File: src/rtl/rep_sequencer.sv
// rep_sequencer
//   Sequences REP / REPE / REPNE prefixed string instructions after prefix
//   decode. One decoded instruction is accepted in IDLE. The string op is
//   issued to the execution unit once per iteration. (E)CX is decremented
//   and written back after every REP iteration. The ZF termination rule
//   applies to CMPS/SCAS. Non-REP instructions run as a single iteration
//   with no ECX write.
//
// Ports
//   clk, rst_n         clock (rising edge), asynchronous active-low reset
//   instr_valid/ready  instruction accept handshake (ready only in IDLE)
//   prefix_rep         0 none, 1 REPNE, 2 REP/REPE, 3 reserved (= none)
//   prefix_addr16      count is CX rather than ECX
//   is_string_op       MOVS/STOS/LODS/CMPS/SCAS
//   zf_sensitive       CMPS/SCAS: ZF may terminate REPE/REPNE
//   ecx_in             ECX at accept
//   iter_valid/ready   one-iteration request to the execution unit
//   iter_done, iter_zf iteration completion and its ZF result
//   ecx_we, ecx_out    one-cycle ECX write-back pulse and value
//   retire_valid/ready instruction completion handshake
//   retire_overflow    qualifies retire: iteration bound hit before termination

module rep_sequencer #(
    parameter int unsigned MAX_ITERS = 256,
    parameter int unsigned ITER_W    = 9
) (
    input  logic        clk,
    input  logic        rst_n,
    input  logic        instr_valid,
    output logic        instr_ready,
    input  logic [1:0]  prefix_rep,
    input  logic        prefix_addr16,
    input  logic        is_string_op,
    input  logic        zf_sensitive,
    input  logic [31:0] ecx_in,
    output logic        iter_valid,
    input  logic        iter_ready,
    input  logic        iter_done,
    input  logic        iter_zf,
    output logic        ecx_we,
    output logic [31:0] ecx_out,
    output logic        retire_valid,
    input  logic        retire_ready,
    output logic        retire_overflow
);

    typedef enum logic [2:0] {
        S_IDLE,
        S_CHECK,
        S_ISSUE,
        S_WAIT,
        S_DONE
    } state_e;

    state_e             state_q, state_d;
    // rep_kind: 0 single-shot, 1 REPNE, 2 REPE (reserved prefix folded to 0)
    logic [1:0]         rep_kind_q, rep_kind_d;
    logic               addr16_q, addr16_d;
    logic               zf_sens_q, zf_sens_d;
    logic [15:0]        hi16_q, hi16_d;
    logic [31:0]        count_q, count_d;
    logic [ITER_W-1:0]  iters_q, iters_d;
    logic [31:0]        ecx_out_q, ecx_out_d;
    logic               ecx_we_q, ecx_we_d;
    logic               ovf_q, ovf_d;

    logic               rep_accept;
    logic [31:0]        count_m1;
    logic [ITER_W-1:0]  iters_inc;
    logic               zf_term;
    logic               terminate;

    // ------------------------------------------------------------------
    // State register
    // ------------------------------------------------------------------
    always_ff @(posedge clk or negedge rst_n) begin
        if (!rst_n) begin
            state_q    <= S_IDLE;
            rep_kind_q <= 2'd0;
            addr16_q   <= 1'b0;
            zf_sens_q  <= 1'b0;
            hi16_q     <= '0;
            count_q    <= '0;
            iters_q    <= '0;
            ecx_out_q  <= '0;
            ecx_we_q   <= 1'b0;
            ovf_q      <= 1'b0;
        end else begin
            state_q    <= state_d;
            rep_kind_q <= rep_kind_d;
            addr16_q   <= addr16_d;
            zf_sens_q  <= zf_sens_d;
            hi16_q     <= hi16_d;
            count_q    <= count_d;
            iters_q    <= iters_d;
            ecx_out_q  <= ecx_out_d;
            ecx_we_q   <= ecx_we_d;
            ovf_q      <= ovf_d;
        end
    end

    // ------------------------------------------------------------------
    // Next-state and datapath
    // ------------------------------------------------------------------
    always_comb begin
        state_d    = state_q;
        rep_kind_d = rep_kind_q;
        addr16_d   = addr16_q;
        zf_sens_d  = zf_sens_q;
        hi16_d     = hi16_q;
        count_d    = count_q;
        iters_d    = iters_q;
        ecx_out_d  = ecx_out_q;
        ecx_we_d   = 1'b0;
        ovf_d      = ovf_q;

        rep_accept = is_string_op && (prefix_rep == 2'd1 || prefix_rep == 2'd2);
        // CHECK guarantees count_q != 0 before any decrement, so no underflow;
        // in 16-bit mode the count's upper half is zero and stays zero.
        count_m1   = count_q - 32'd1;
        iters_inc  = iters_q + ITER_W'(1);
        zf_term    = zf_sens_q &&
                     ((rep_kind_q == 2'd2 && !iter_zf) ||
                      (rep_kind_q == 2'd1 &&  iter_zf));
        terminate  = (count_m1 == 32'd0) || zf_term;

        unique case (state_q)
            S_IDLE: begin
                if (instr_valid) begin
                    rep_kind_d = rep_accept ? prefix_rep : 2'd0;
                    addr16_d   = prefix_addr16;
                    zf_sens_d  = zf_sensitive;
                    hi16_d     = ecx_in[31:16];
                    count_d    = prefix_addr16 ? {16'h0000, ecx_in[15:0]} : ecx_in;
                    iters_d    = '0;
                    ovf_d      = 1'b0;
                    state_d    = rep_accept ? S_CHECK : S_ISSUE;
                end
            end

            S_CHECK: begin
                state_d = (count_q == 32'd0) ? S_DONE : S_ISSUE;
            end

            S_ISSUE: begin
                if (iter_ready) begin
                    state_d = S_WAIT;
                end
            end

            S_WAIT: begin
                if (iter_done) begin
                    if (rep_kind_q == 2'd0) begin
                        state_d = S_DONE;
                    end else begin
                        count_d   = count_m1;
                        iters_d   = iters_inc;
                        ecx_we_d  = 1'b1;
                        ecx_out_d = addr16_q ? {hi16_q, count_m1[15:0]} : count_m1;
                        // Normal termination wins over the iteration bound.
                        if (terminate) begin
                            state_d = S_DONE;
                        end else if (iters_inc == ITER_W'(MAX_ITERS)) begin
                            state_d = S_DONE;
                            ovf_d   = 1'b1;
                        end else begin
                            state_d = S_ISSUE;
                        end
                    end
                end
            end

            S_DONE: begin
                if (retire_ready) begin
                    state_d = S_IDLE;
                    ovf_d   = 1'b0;
                end
            end

            default: begin
                state_d = S_IDLE;
            end
        endcase
    end

    // ------------------------------------------------------------------
    // Outputs decoded from state
    // ------------------------------------------------------------------
    always_comb begin
        instr_ready     = (state_q == S_IDLE);
        iter_valid      = (state_q == S_ISSUE);
        retire_valid    = (state_q == S_DONE);
        retire_overflow = (state_q == S_DONE) && ovf_q;
        ecx_we          = ecx_we_q;
        ecx_out         = ecx_out_q;
    end

endmodule

File: config.mk
export PLATFORM = ihp-sg13g2
export DESIGN_NAME = rep_sequencer
export DESIGN_NICKNAME = d
export VERILOG_FILES = /design/src/rtl/rep_sequencer.sv
export SDC_FILE = /design/constraint.sdc
export NUM_CORES = 1
export LEC_CHECK = 0
export ABC_AREA = 1
export BUFFER_PORTS_ARGS = -buffer_cell sg13g2_buf_2
export CAP_MARGIN = 20
export CORE_MARGIN = 17
export CORE_UTILIZATION = 50
export DETAILED_ROUTE_END_ITERATION = 10
export PLACE_DENSITY = 0.82
export SLEW_MARGIN = 5
export SYNTH_ARGS = -nofsm -noshare
export SYNTH_HDL_FRONTEND = slang
export SYNTH_SLANG_ARGS = --single-unit
File: constraint.sdc
create_clock -name clk -period 2.2 [get_ports clk]
set_input_delay 0.22 -clock clk [delete_from_list [all_inputs] [get_ports clk]]
set_output_delay 0.22 -clock clk [all_outputs]
set_load 0.05 [all_outputs]
# [Yosys cells after proc, flatten, opt, wreduce, memory -nomap -nowiden]
# Index checks and enable logic that the tools add are counted.
[classes] add_sub_neg=2 n_eq_ne=16 mux=31 bitwise=1 reduce_logical=20
[op_table] cell="$mux W32" count=5
[op_table] cell="$logic_not A32 Y1" count=2
[op_table] cell="$pmux W32 S2" count=1
[op_table] cell="$sub A32 B1 Y32 const B" count=1
[op_table] cell="$mux W9" count=3
[op_table] cell="$mux W3" count=8
[op_table] cell="$pmux W9 S2" count=1
[op_table] cell="$pmux W3 S5" count=1
[op_table] cell="$ne A2 B2 Y1 const B" count=5
[op_table] cell="$add A9 B1 Y9 const B" count=1
[op_table] cell="$eq A9 B9 Y1 const B" count=1
[op_table] cell="$mux W1" count=9
[op_table] cell="$reduce_and A4 Y1" count=2
[op_table] cell="$reduce_and A7 Y1" count=1
[op_table] cell="$eq A3 B2 Y1 const B" count=2
[op_table] cell="$logic_and A1 B1 Y1" count=5
[op_table] cell="$eq A2 B1 Y1 const B" count=2
[op_table] cell="$eq A2 B2 Y1 const B" count=2
[op_table] cell="$mux W2" count=2
[op_table] cell="$ne A2 B1 Y1 const B" count=2
[op_table] cell="$eq A3 B1 Y1 const B" count=1
[op_table] cell="$eq A3 B3 Y1 const B" count=1
[op_table] cell="$logic_not A3 Y1" count=1
[op_table] cell="$logic_or A1 B1 Y1" count=3
[op_table] cell="8 further kinds" count=8
[totals] reg_bits=98 input_bits=44 word_cells=80

# [Logic depth before layout (Yosys ltp)]
# Gate-level depths: netlist (run 1).
[logic_depth] depth_word=9 mapped_depth=17 mapped_depth_nobuf=16

# [Worst setup path after synthesis (run 1)]
# OpenSTA, ideal clock, no wires.
[synth_path] path_type="reg-to-reg" start="register count_q[0]" end="register state_q[2]" setup_ns=0.121 arrival_ns=1.806 required_ns=2.079 path_slack_ns=0.273 stages_incl_launch_ff=17 n_path_buf=1 period_less_slack_ns=1.927 path_cell_list="dfrbpq_1 -> buf_16 -> nor2_2 -> nand4_1 -> nor3_2 -> nand3_1 -> nor3_2 -> nand3_1 -> nor2_2 -> nand2_2 -> nand2_2 -> nand2_1 -> nor3_2 -> nand3_1 -> nand3_1 -> nand2_2 -> a21oi_2"
[synth_via] elab_chain_len=7
[synth_lines] item="from (decl)" line="61" text="logic [31:0] count_q, count_d;"
[synth_lines] item="from (signal assigned)" line="94" text="count_q <= count_d;"
[synth_lines] item="$sub A32 B1 Y32" line="120" text="count_m1 = count_q - 32'd1;"
[synth_lines] item="$logic_not A32 Y1" line="125" text="terminate = (count_m1 == 32'd0) || zf_term;"
[synth_lines] item="$logic_or A1 B1 Y1" line="125"
[synth_lines] item="$mux W3" line="161" text="if (terminate) begin"
[synth_lines] item="$mux W3" line="153" text="if (rep_kind_q == 2'd0) begin"
[synth_lines] item="$mux W3" line="152" text="if (iter_done) begin"
[synth_lines] item="$pmux W3 S5 *" line="127" text="unique case (state_q)"
[synth_lines] item="to (signal assigned)" line="89" text="state_q <= state_d;"
[synth_lines] item="to (decl)" line="55" text="state_e state_q, state_d;"
# Every way passes the cells marked *; elsewhere a longest branch is shown, timed or not. The select of a mux whose other input is x is not followed.
# A chain may end at the register's enable or synchronous reset.

# [Worst setup path after layout (run 1)]
[layout_path] start="register count_q[1]" end="register ovf_q"
[layout_via] elab_chain_len=5
[layout_lines] item="$sub A32 B1 Y32" line="120"
[layout_lines] item="$logic_not A32 Y1" line="125"
[layout_lines] item="$logic_or A1 B1 Y1" line="125"
[layout_lines] item="$ne A2 B2 Y1 (no source line)"
[layout_lines] item="$reduce_and A7 Y1 (no source line)"
[layout_lines] item="to (signal assigned)" line="98" text="ovf_q <= ovf_d;"
[layout_lines] item="to (decl)" line="65" text="logic ovf_q, ovf_d;"
# Every way passes these cells.

==> results of run 1 <==
## through the flow
| stage | TNS (ps) | instance area (um2) | hold slack, ps | instances | worst slack (ps) |
|---|---|---|---|---|---|
| final | 0 | 10600 | 76.6 | 745 | 88.3 |
| after global routing | -144 | 10600 | 49.1 | 745 | -67.3 |
| after CTS | 0 | 10500 | 52.6 | 728 | 3.97 |
| after detailed placement | -54.6 | 9990 | 282 | 695 | -45.4 |
| after global placement | 0 | 9990 | 278 | 695 | 139 |
| after floorplan | 0 | 9080 | 267 | 583 | 273 |
## critical path, cell delays in order (launching register included)
cell	delay, ps
dfrbpq_2	190
nor2_2	80
nand4_1	120
buf_2	120
nor3_2	160
nand3_1	110
buf_4	110
nor3_2	140
nand3_1	160
nand2_1	70
nand2_1	120
nor2_2	90
nand2_2	60
nor3_2	100
nand3_1	150
buf_1	110
nand3_1	40
a21oi_1	60
## metal layers
layer	vias up	part of all wire (%)	routed length, um	global-route usage (%)
Metal5	-	0	0	0
Metal4	0	6.8	1270	0.463
Metal3	208	42	7940	13.4
Metal2	2102	51	9530	22.3
Metal1	2341	-	-	-
## cell families (layout without fill, tap and decap cells)
family / Yosys count / in the layout / synth area share (%)
AND/OR/NAND/NOR: 204 / 204 / 18.6
multiplexers: 18 / 18 / 3.60
XOR/XNOR: 13 / 13 / 2.08
buffers and inverters: 90 / 252 / 6.42
flip-flops: 98 / 98 / 52.9
AO/OA/AOI/OAI: 160 / 160 / 16.4
## flip-flops by register name, summed over array words and instances, names as in the netlist
register / cells
ecx_out: 32
ovf_q: 1
hi16_q: 16
ecx_we: 1
rep_kind_q: 2
addr16_q: 1
state_q: 3
count_q: 32
zf_sens_q: 1
iters_q: 9
## layout by cell type, fill, tap and decap left out
master,count
and2_1,3
nor2_2,6
inv_1,75
nand3_1,21
nand2_2,8
buf_8,16
nor4_1,3
nand2_1,58
buf_2,84
mux2_1,18
nand2b_1,6
dfrbpq_2,2
buf_4,2
xnor2_1,13
nor3_2,5
o21ai_1,79
a22oi_1,17
a21oi_1,62
nor2b_2,1
a221oi_1,1
nand4_1,7
buf_1,72
a21oi_2,1
inv_2,3
dfrbpq_1,96
nand3b_1,1
nor3_1,9
nor2_1,65
nor2b_1,11
## timing repair
item | 4_1_cts | 5_1_grt
pin swaps | 1 | 10
setup endpoints to repair | 3 | 11
gates resized for setup | 0 | 12
setup buffers | 2 | 17
## where the power goes
part           total (mW)  switching, mW  internal [mW]
Sequential           3.82          0.328           3.49
Clock                1.02          0.456          0.568
Combinational        2.54           1.69          0.847
Total                7.38           2.48           4.91
## final cells by class
class	instances	share of cell area, %
flip-flops and latches	98	45.1
inverters	64	3.32
clock buffers	17	3.68
multi-input cells	395	35.0
repair buffers	157	12.2
clock inverters	14	0.716
## final timing paths
check	slack, ps	end	cells after the start	start
worst max register to register	90	ovf_q	17	count_q[1]
max in group asynchronous	1360	ecx_out[3]	4	rst_n
worst max-delay path	90	ovf_q	17	count_q[1]
worst min-delay path	80	rep_kind_q[1]	3	prefix_rep[1]
worst min register to register	290	ecx_out[26]	2	ecx_out[26]
min in group asynchronous	120	count_q[18]	1	rst_n
==> metrics, run 1 <==
status=complete, but fails checks; failing checks=fanout limit; Die W=169 um; fillcell total=932; Tcrit/Tclk final=96.0%; Global Route Usage Sum=8.76%; total leakage power=507 nW; kind of critical path=register to register; Max VDD drop=6.68 mV; cell row count=35; Sink Count=98; Cells after Synth=583; Reg area=4800 um2; CP Max Fanout=5; Min Clock Period, post-route=2110 ps; starting DRC count in detailed routing=337; Setup-failing EPs final=0; TritonCTS Buffers=17; most common library cells after synthesis=dfrbpq_1, o21ai_1, nor2_1; Post-Syn Area=9080 um2; Worst Hold Class=input port to register; CTS H-Tree Depth=4; startpoint types=register; Vert. Die Dim=169 um; final core utilization=59.9%; Final Hold Fails=0; # Max-Cap Violations=0; # port buffers=80; Ys Warns=1; area occupied by multi-input gates=3720 um2; Peak Freq=0.474 GHz; pwr dens=693 nW/um2; Crit path arrival time=2330 ps; count leader, synth=dfrbpq_1; vias=4,651; GPL Wtd Cong=0.521; vias in the first global route=4,508; antenna violations before repair=0; Yosys top cell by area=dfrbpq_1; Vias/cell=6.24; number of remaining DRC errors=0; max-fanout violation count=1; flops & latches, synth=98; Worst EP required=2420 ps; Mapped Avg Cell Area=15.6 um2; I/O pin count=81; Synth area leaders=dfrbpq_1, o21ai_1, a21oi_1; synth-to-layout area growth=17.3%; relative slew slack=86.4%; grt ovf=0; final net count=777; Root Buffer=buf_4; Fin Clk Skew=8.65 ps; Tap Cells=0; DRT Wirelength=18,700 um; deepest clock path buffer count=2; Synth cell types=26; RSZ-0062 raised after global routing=yes; die area=28,500 um2; Post-Syn Nets=627; First-pass DRT Iterations=4; Worst-path clk slew=40 ps; total power=7.38 mW; first-pass GRT wire length=29,000 um; DRT antenna net count=0; Initial Util=51.1%; Final HPWL DP=14,500 um; Top FF cell, synth=dfrbpq_1; Hold Buf Count CTS=0; fraction of layout cells with a size suffix above 1=17.2%; Core Region=17,800 um2; mean routed wirelength per cell=25.2 um; pins over their slew limit=0; Yosys top cell area share=52.9%; Worst-Margin Slew=342 ps; CTS tree=built; Seq/Total Area, Yosys=52.9%; CP Capture Type=register; ANT cells=0; largest net degree at the start of global routing=17; worst skew pair latency=340 ps
No activity file was read; power rests on OpenSTA's default activity.
==> run 2, diff against run 1 <==
==> constraint.sdc (replaced) <==
create_clock -name clk -period 2.3 [get_ports clk]
set_input_delay 0.23 -clock clk [delete_from_list [all_inputs] [get_ports clk]]
set_output_delay 0.23 -clock clk [all_outputs]
set_load 0.05 [all_outputs]
==> run 2 against run 1 <==
Effect of this change: the run still ends with fanout limit unresolved; fmax decreased by 0.81%; clock skew decreased by 3.7 ps; via count down 1.5%; non-clock buffer count decreased by 14; routed wire length shrank 0.74%; global-route usage grew 0.23 points; critical endpoint is now state_q[1]; largest power group unchanged.
==> metrics, run 2 (synthesized netlist as in run 1, its figures left out) <==
fraction of layout cells with a size suffix above 1=15.9% (-1.3 points); final instance area=10,500 um2 (-1.3%); vias=4,580 (-1.5%); vias in the first global route=4,617 (+2.4%); setup ws final=171 ps (+82.7 ps); Sink Count=98 (unchanged); grt ovf=0 (unchanged); cells on worst reg2reg path=16 (-1); Worst Hold Class=input port to register; ANT cells=0 (unchanged); commonest cells after routing, fill and taps aside=dfrbpq_1, buf_2, o21ai_1; Setup-failing EPs final=0 (unchanged); Fin Clk Skew=4.98 ps (-3.66 ps); First-pass DRT Iterations=4 (unchanged); Initial Util=51.1% (unchanged); Finished Layout Cells=731 (-1.9%); most common cell after layout, fill and taps aside=dfrbpq_1; FF-to-FF setup slack=170 ps (+80 ps); CP endpoint=state_q[1]; CP Max Fanout=6 (+1); Max VDD drop=10.4 mV (+55%); Peak Freq=0.470 GHz (-0.81%); pre-CTS setup slack=77.1 ps (+122 ps); Reg area=4800 um2 (about the same); setup TNS=0 ps (unchanged); cell row count=35 (unchanged); Root Buffer=buf_4; relative slew slack=86.9% (+0.49 points); CP Capture Type=register; deepest clock path buffer count=2 (unchanged); Core Region=17,800 um2 (unchanged); status=complete, but fails checks; startpoint types=register; number of remaining DRC errors=0 (unchanged); failing checks=fanout limit; first-pass GRT wire length=29,600 um (+2.3%); pins over their slew limit=0 (unchanged); total leakage power=507 nW (about the same); TritonCTS Buffers=17 (unchanged); fillcell total=963 (+3.3%); DRT antenna net count=0 (unchanged); Vias/cell=6.27 (+0.36%); antenna violations before repair=0 (unchanged); mean routed wirelength per cell=25.5 um (+1.2%); Min Clock Period, post-route=2130 ps (+17.3 ps); Global Route Usage Sum=8.99% (+0.23 points); Final HPWL DP=14,800 um (+1.8%); I/O pin count=81 (unchanged); DRT Wirelength=18,600 um (-0.74%); die area=28,500 um2 (unchanged); CTS H-Tree Depth=4 (unchanged); worst r2r src=count_q[0]; # Max-Cap Violations=0 (unchanged); Vert. Die Dim=169 um (unchanged); Crit path arrival time=2350 ps (+20 ps); CTS tree=built; Tcrit/Tclk final=92.6% (-3.4 points); kind of critical path=register to register; Placed Area=9970 um2 (-0.27%); CP Launch Point=count_q[0]; worst r2r dst=state_q[1]; Die W=169 um (unchanged); Worst-path clk slew=40 ps (about the same); Tap Cells=0 (unchanged); area occupied by multi-input gates=3700 um2 (-0.68%); # port buffers=80 (unchanged); worst skew pair latency=340 ps (about the same); GPL Wtd Cong=0.542 (+4.0%); largest net degree at the start of global routing=17 (unchanged); pwr dens=668 nW/um2 (-3.7%); Worst EP required=2520 ps (+100 ps); Final Hold Fails=0 (unchanged); max-fanout violation count=1 (unchanged); Worst-Margin Slew=329 ps (-12.4 ps); synth-to-layout area growth=15.8%; starting DRC count in detailed routing=274 (-19%); final net count=763 (-1.8%); dpl cells=691 (-0.58%)
==> run 2: cell types whose count changed in the layout (fill, tap and decap cells not counted), moves of 2 or more <==
cell      before  now
nand2_1       58   62
buf_1         72   59
dfrbpq_1      96   98
nand2_2        8    4
inv_2          3    0
dfrbpq_2       2    0
inv_1         75   78
==> run 2: critical path: stages, from the launching register on <==
cell and delay, ps:
dfrbpq_1 240, nor2_2 90, nand4_1 160, nor3_2 180, nand3_1 150, buf_4 120, nor2_2 80, nand3_1 140
nor2b_2 120, nand3_1 130, nand2_1 70, nand2_2 70, nor3_2 100, nand3_1 140, buf_1 110, nand4_1 40
a21oi_1 60
==> run 2: final cells by class <==
type                       count  area share, %
timing repair buffer         143           11.4
inverter                      64           3.31
clock buffer                  17           3.73
multi-input combinational    395           35.2
sequential                    98           45.7
clock inverter                14          0.725
==> run 2: through the flow <==
step	utilization [%]	power, mW	hold slack (ps)
6_report	59.1	7.02	83.6
5_1_grt	59.1	7.41	58.6
4_1_cts	58.7	7.03	67.7
3_5_place_dp	56.1	6.04	280
3_3_place_gp	56.1	5.93	278
2_1_floorplan	-	5.31	267
==> run 2: per-layer routing <==
layer	global-route usage (%)	up-vias	wire length, um
Metal1	-	2313	-
Metal2	24.1	2106	9990
Metal3	12.9	156	7710
Metal4	0.304	5	857
Metal5	0	-	41
==> run 2: worst min-delay path by stage <==
stage | cells after the start | endpoint | start
after detailed placement | 2 | ecx_out[20] | ecx_out[20]
after CTS | 3 | rep_kind_q[1] | prefix_rep[1]
final | 3 | rep_kind_q[1] | prefix_rep[1]
after global placement | 2 | iters_q[7] | iters_q[7]
after floorplan | 2 | iters_q[7] | iters_q[7]
after global routing | 2 | hi16_q[1] | ecx_in[17]
==> run 2: power by group <==
group / switching, mW / internal (mW) / total (mW)
clock network: 0.444 / 0.544 / 0.989
registers: 0.319 / 3.34 / 3.65
logic: 1.59 / 0.785 / 2.38
total: 2.35 / 4.66 / 7.02
==> run 2: what timing repair did <==
item	4_1_cts	5_1_grt
endpoints found under the setup margin	0	8
gates resized for setup	0	1
setup buffers	0	9
hold buffers	0	0
==> run 3, diff against run 2 <==
--- a/config.mk
+++ b/config.mk
@@ -12,6 +12,7 @@
 export CORE_UTILIZATION = 50
 export DETAILED_ROUTE_END_ITERATION = 10
 export PLACE_DENSITY = 0.82
+export SETUP_SLACK_MARGIN = 0.2
 export SLEW_MARGIN = 5
 export SYNTH_ARGS = -nofsm -noshare
 export SYNTH_HDL_FRONTEND = slang
==> run 3 against run 2 <==
Effect of this change: the flow still finishes with violations (fanout limit); total power increased by 1.2%; combinational power is 3% higher; worst hold slack gained 1.0 ps; sequential share of layout area down 0.95 points; first-iteration DRC count is 17% lower; largest power group unchanged.
==> metrics, run 3 (synthesized netlist as in run 1, its figures left out) <==
Sink Count=98 (unchanged); Setup-failing EPs final=0 (unchanged); Peak Freq=0.489 GHz (+4.1%); DRT antenna net count=0 (unchanged); Final Hold Fails=0 (unchanged); CP Max Fanout=5 (-1); sequential share of power=51.4% (-0.7 points); Worst EP required=2520 ps (about the same); cells on worst reg2reg path=13 (-3); Die W=169 um (unchanged); cell row count=35 (unchanged); largest net degree at the start of global routing=17 (unchanged); Vert. Die Dim=169 um (unchanged); deepest clock path buffer count=2 (unchanged); Core Region=17,800 um2 (unchanged); number of remaining DRC errors=0 (unchanged); first-pass GRT wire length=30,100 um (+1.4%); Vias/cell=6.24 (-0.39%); Root Buffer=buf_4; starting DRC count in detailed routing=228 (-17%); First-pass DRT Iterations=4 (unchanged); GPL Wtd Cong=0.542 (unchanged); Final HPWL DP=14,800 um (unchanged); # Max-Cap Violations=0 (unchanged); dpl cells=691 (unchanged); switching power share of the total=33.8% (+0.24 points); DRT Wirelength=19,100 um (+2.8%); CP Capture Type=register; switching pwr=2.40 mW (+1.9%); FF-to-FF setup slack=250 ps (+80 ps); CTS tree=built; relative slew slack=86.2% (-0.68 points); Worst-path clk slew=40 ps (about the same); Int Pwr=4.70 mW (+0.83%); vias in the first global route=4,675 (+1.3%); worst r2r dst=state_q[1]; I/O pin count=81 (unchanged); Crit path arrival time=2260 ps (-90 ps); worst r2r src=count_q[3]; clock power share=13.9% (-0.2 points); TritonCTS Buffers=17 (unchanged); Hold Crit Start=prefix_rep[1]; # port buffers=80 (unchanged); Min-Delay Endpoint=rep_kind_q[1]; fraction of layout cells with a size suffix above 1=17.5% (+1.6 points); total leakage power=500 nW (-1.4%); Fin Clk Skew=8.95 ps (+3.97 ps); most common cell after layout, fill and taps aside=dfrbpq_1; Initial Util=51.1% (unchanged); vias=4,712 (+2.9%); startpoint types=register; CTS H-Tree Depth=4 (unchanged); RSZ-0062 raised after global routing=yes; synth-to-layout area growth=18.3%; status=complete, but fails checks; Global Route Usage Sum=9.09% (+0.10 points); Tcrit/Tclk final=88.9% (-3.6 points); die area=28,500 um2 (unchanged); Worst Hold Class=input port to register; pwr dens=661 nW/um2 (-0.98%); Tap Cells=0 (unchanged); antenna violations before repair=0 (unchanged); Hold Buf Count CTS=0 (unchanged); setup TNS=0 ps (unchanged); max-fanout violation count=1 (unchanged); commonest cells after routing, fill and taps aside=dfrbpq_1, buf_2, buf_1; mean routed wirelength per cell=25.3 um (-0.47%); Max VDD drop=12.9 mV (+24%); final net count=787 (+3.1%); pins over their slew limit=0 (unchanged); worst skew pair latency=340 ps (about the same); Min Clock Period, post-route=2050 ps (-83.8 ps); Gate power share=34.6% (+0.7 points); kind of critical path=register to register; grt ovf=0 (unchanged); failing checks=fanout limit; Hold Path Stages=3 (unchanged); Worst-Margin Slew=346 ps (+17.1 ps); ANT cells=0 (unchanged); Finished Layout Cells=755 (+3.3%)
-- run 3: power by group through the flow --
| stage | Combinational [mW] | Sequential (mW) | Clock (mW) |
|---|---|---|---|
| 2_1_floorplan | 1.31 | 4.00 | 0 |
| 3_3_place_gp | 2.28 | 3.65 | 0 |
| 3_5_place_dp | 2.36 | 3.68 | 0 |
| 4_1_cts | 2.37 | 3.66 | 1.01 |
| 5_1_grt | 2.70 | 3.72 | 1.07 |
| 6_report | 2.46 | 3.65 | 0.990 |
-- run 3: worst max path at each step --
stage | start | endpoint | slack [ps] | cells past startpoint
finish | count_q[3] | state_q[1] | 250 | 13
global route | count_q[0] | state_q[1] | 100 | 13
CTS | state_q[1] | ecx_out[29] | 240 | 13
detailed placement | count_q[0] | state_q[2] | 80 | 15
global placement | state_q[1] | count_q[29] | 240 | 12
floorplan | count_q[0] | state_q[2] | 370 | 16
-- run 3: routing by layer --
| layer | wire length (um) | track usage [%] | part of all wire (%) | vias to the layer above |
|---|---|---|---|---|
| Metal2 | 10300 | 24.3 | 54 | 2177 |
| Metal1 | - | - | - | 2368 |
| Metal5 | 42 | 0 | 0.22 | - |
| Metal4 | 923 | 0.431 | 4.8 | 8 |
| Metal3 | 7850 | 13.0 | 41 | 159 |
-- run 3: cell type report --
class	instances	area [um2]
clock inverters	14	76.2
flip-flops and latches	98	4800
multi-input cells	395	3740
inverters	64	352
fillers	928	7040
clock buffers	17	392
repair buffers	167	1380
-- run 3: stage by stage --
stage	utilization, %	setup WS, ps	instance area [um2]	power, mW	hold WS (ps)
after floorplan	-	373	9080	5.31	267
after global placement	56.1	240	9970	5.93	278
after detailed placement	56.1	77.1	9970	6.04	280
after CTS	59.1	235	10500	7.03	67.7
after global routing	60.4	103	10700	7.48	54.8
final	60.4	255	10700	7.10	84.7
-- run 3: critical path, cell delays in order (launching register included) --
cell and delay (ps):
dfrbpq_1 180, inv_1 90, nand4_1 190, nor3_2 170, nand4_1 210, nor3_2 210
nand3_1 120, buf_4 110, xnor2_1 130, nor3_1 130, nand3_1 170, buf_1 120
nand4_1 40, a21oi_1 60
-- run 3: repair_timing --
item	in CTS	in global routing
gates resized for setup	0	16
pin swaps	5	16
endpoints found under the hold margin	0	0
setup buffers	9	24
setup endpoints to repair	4	43
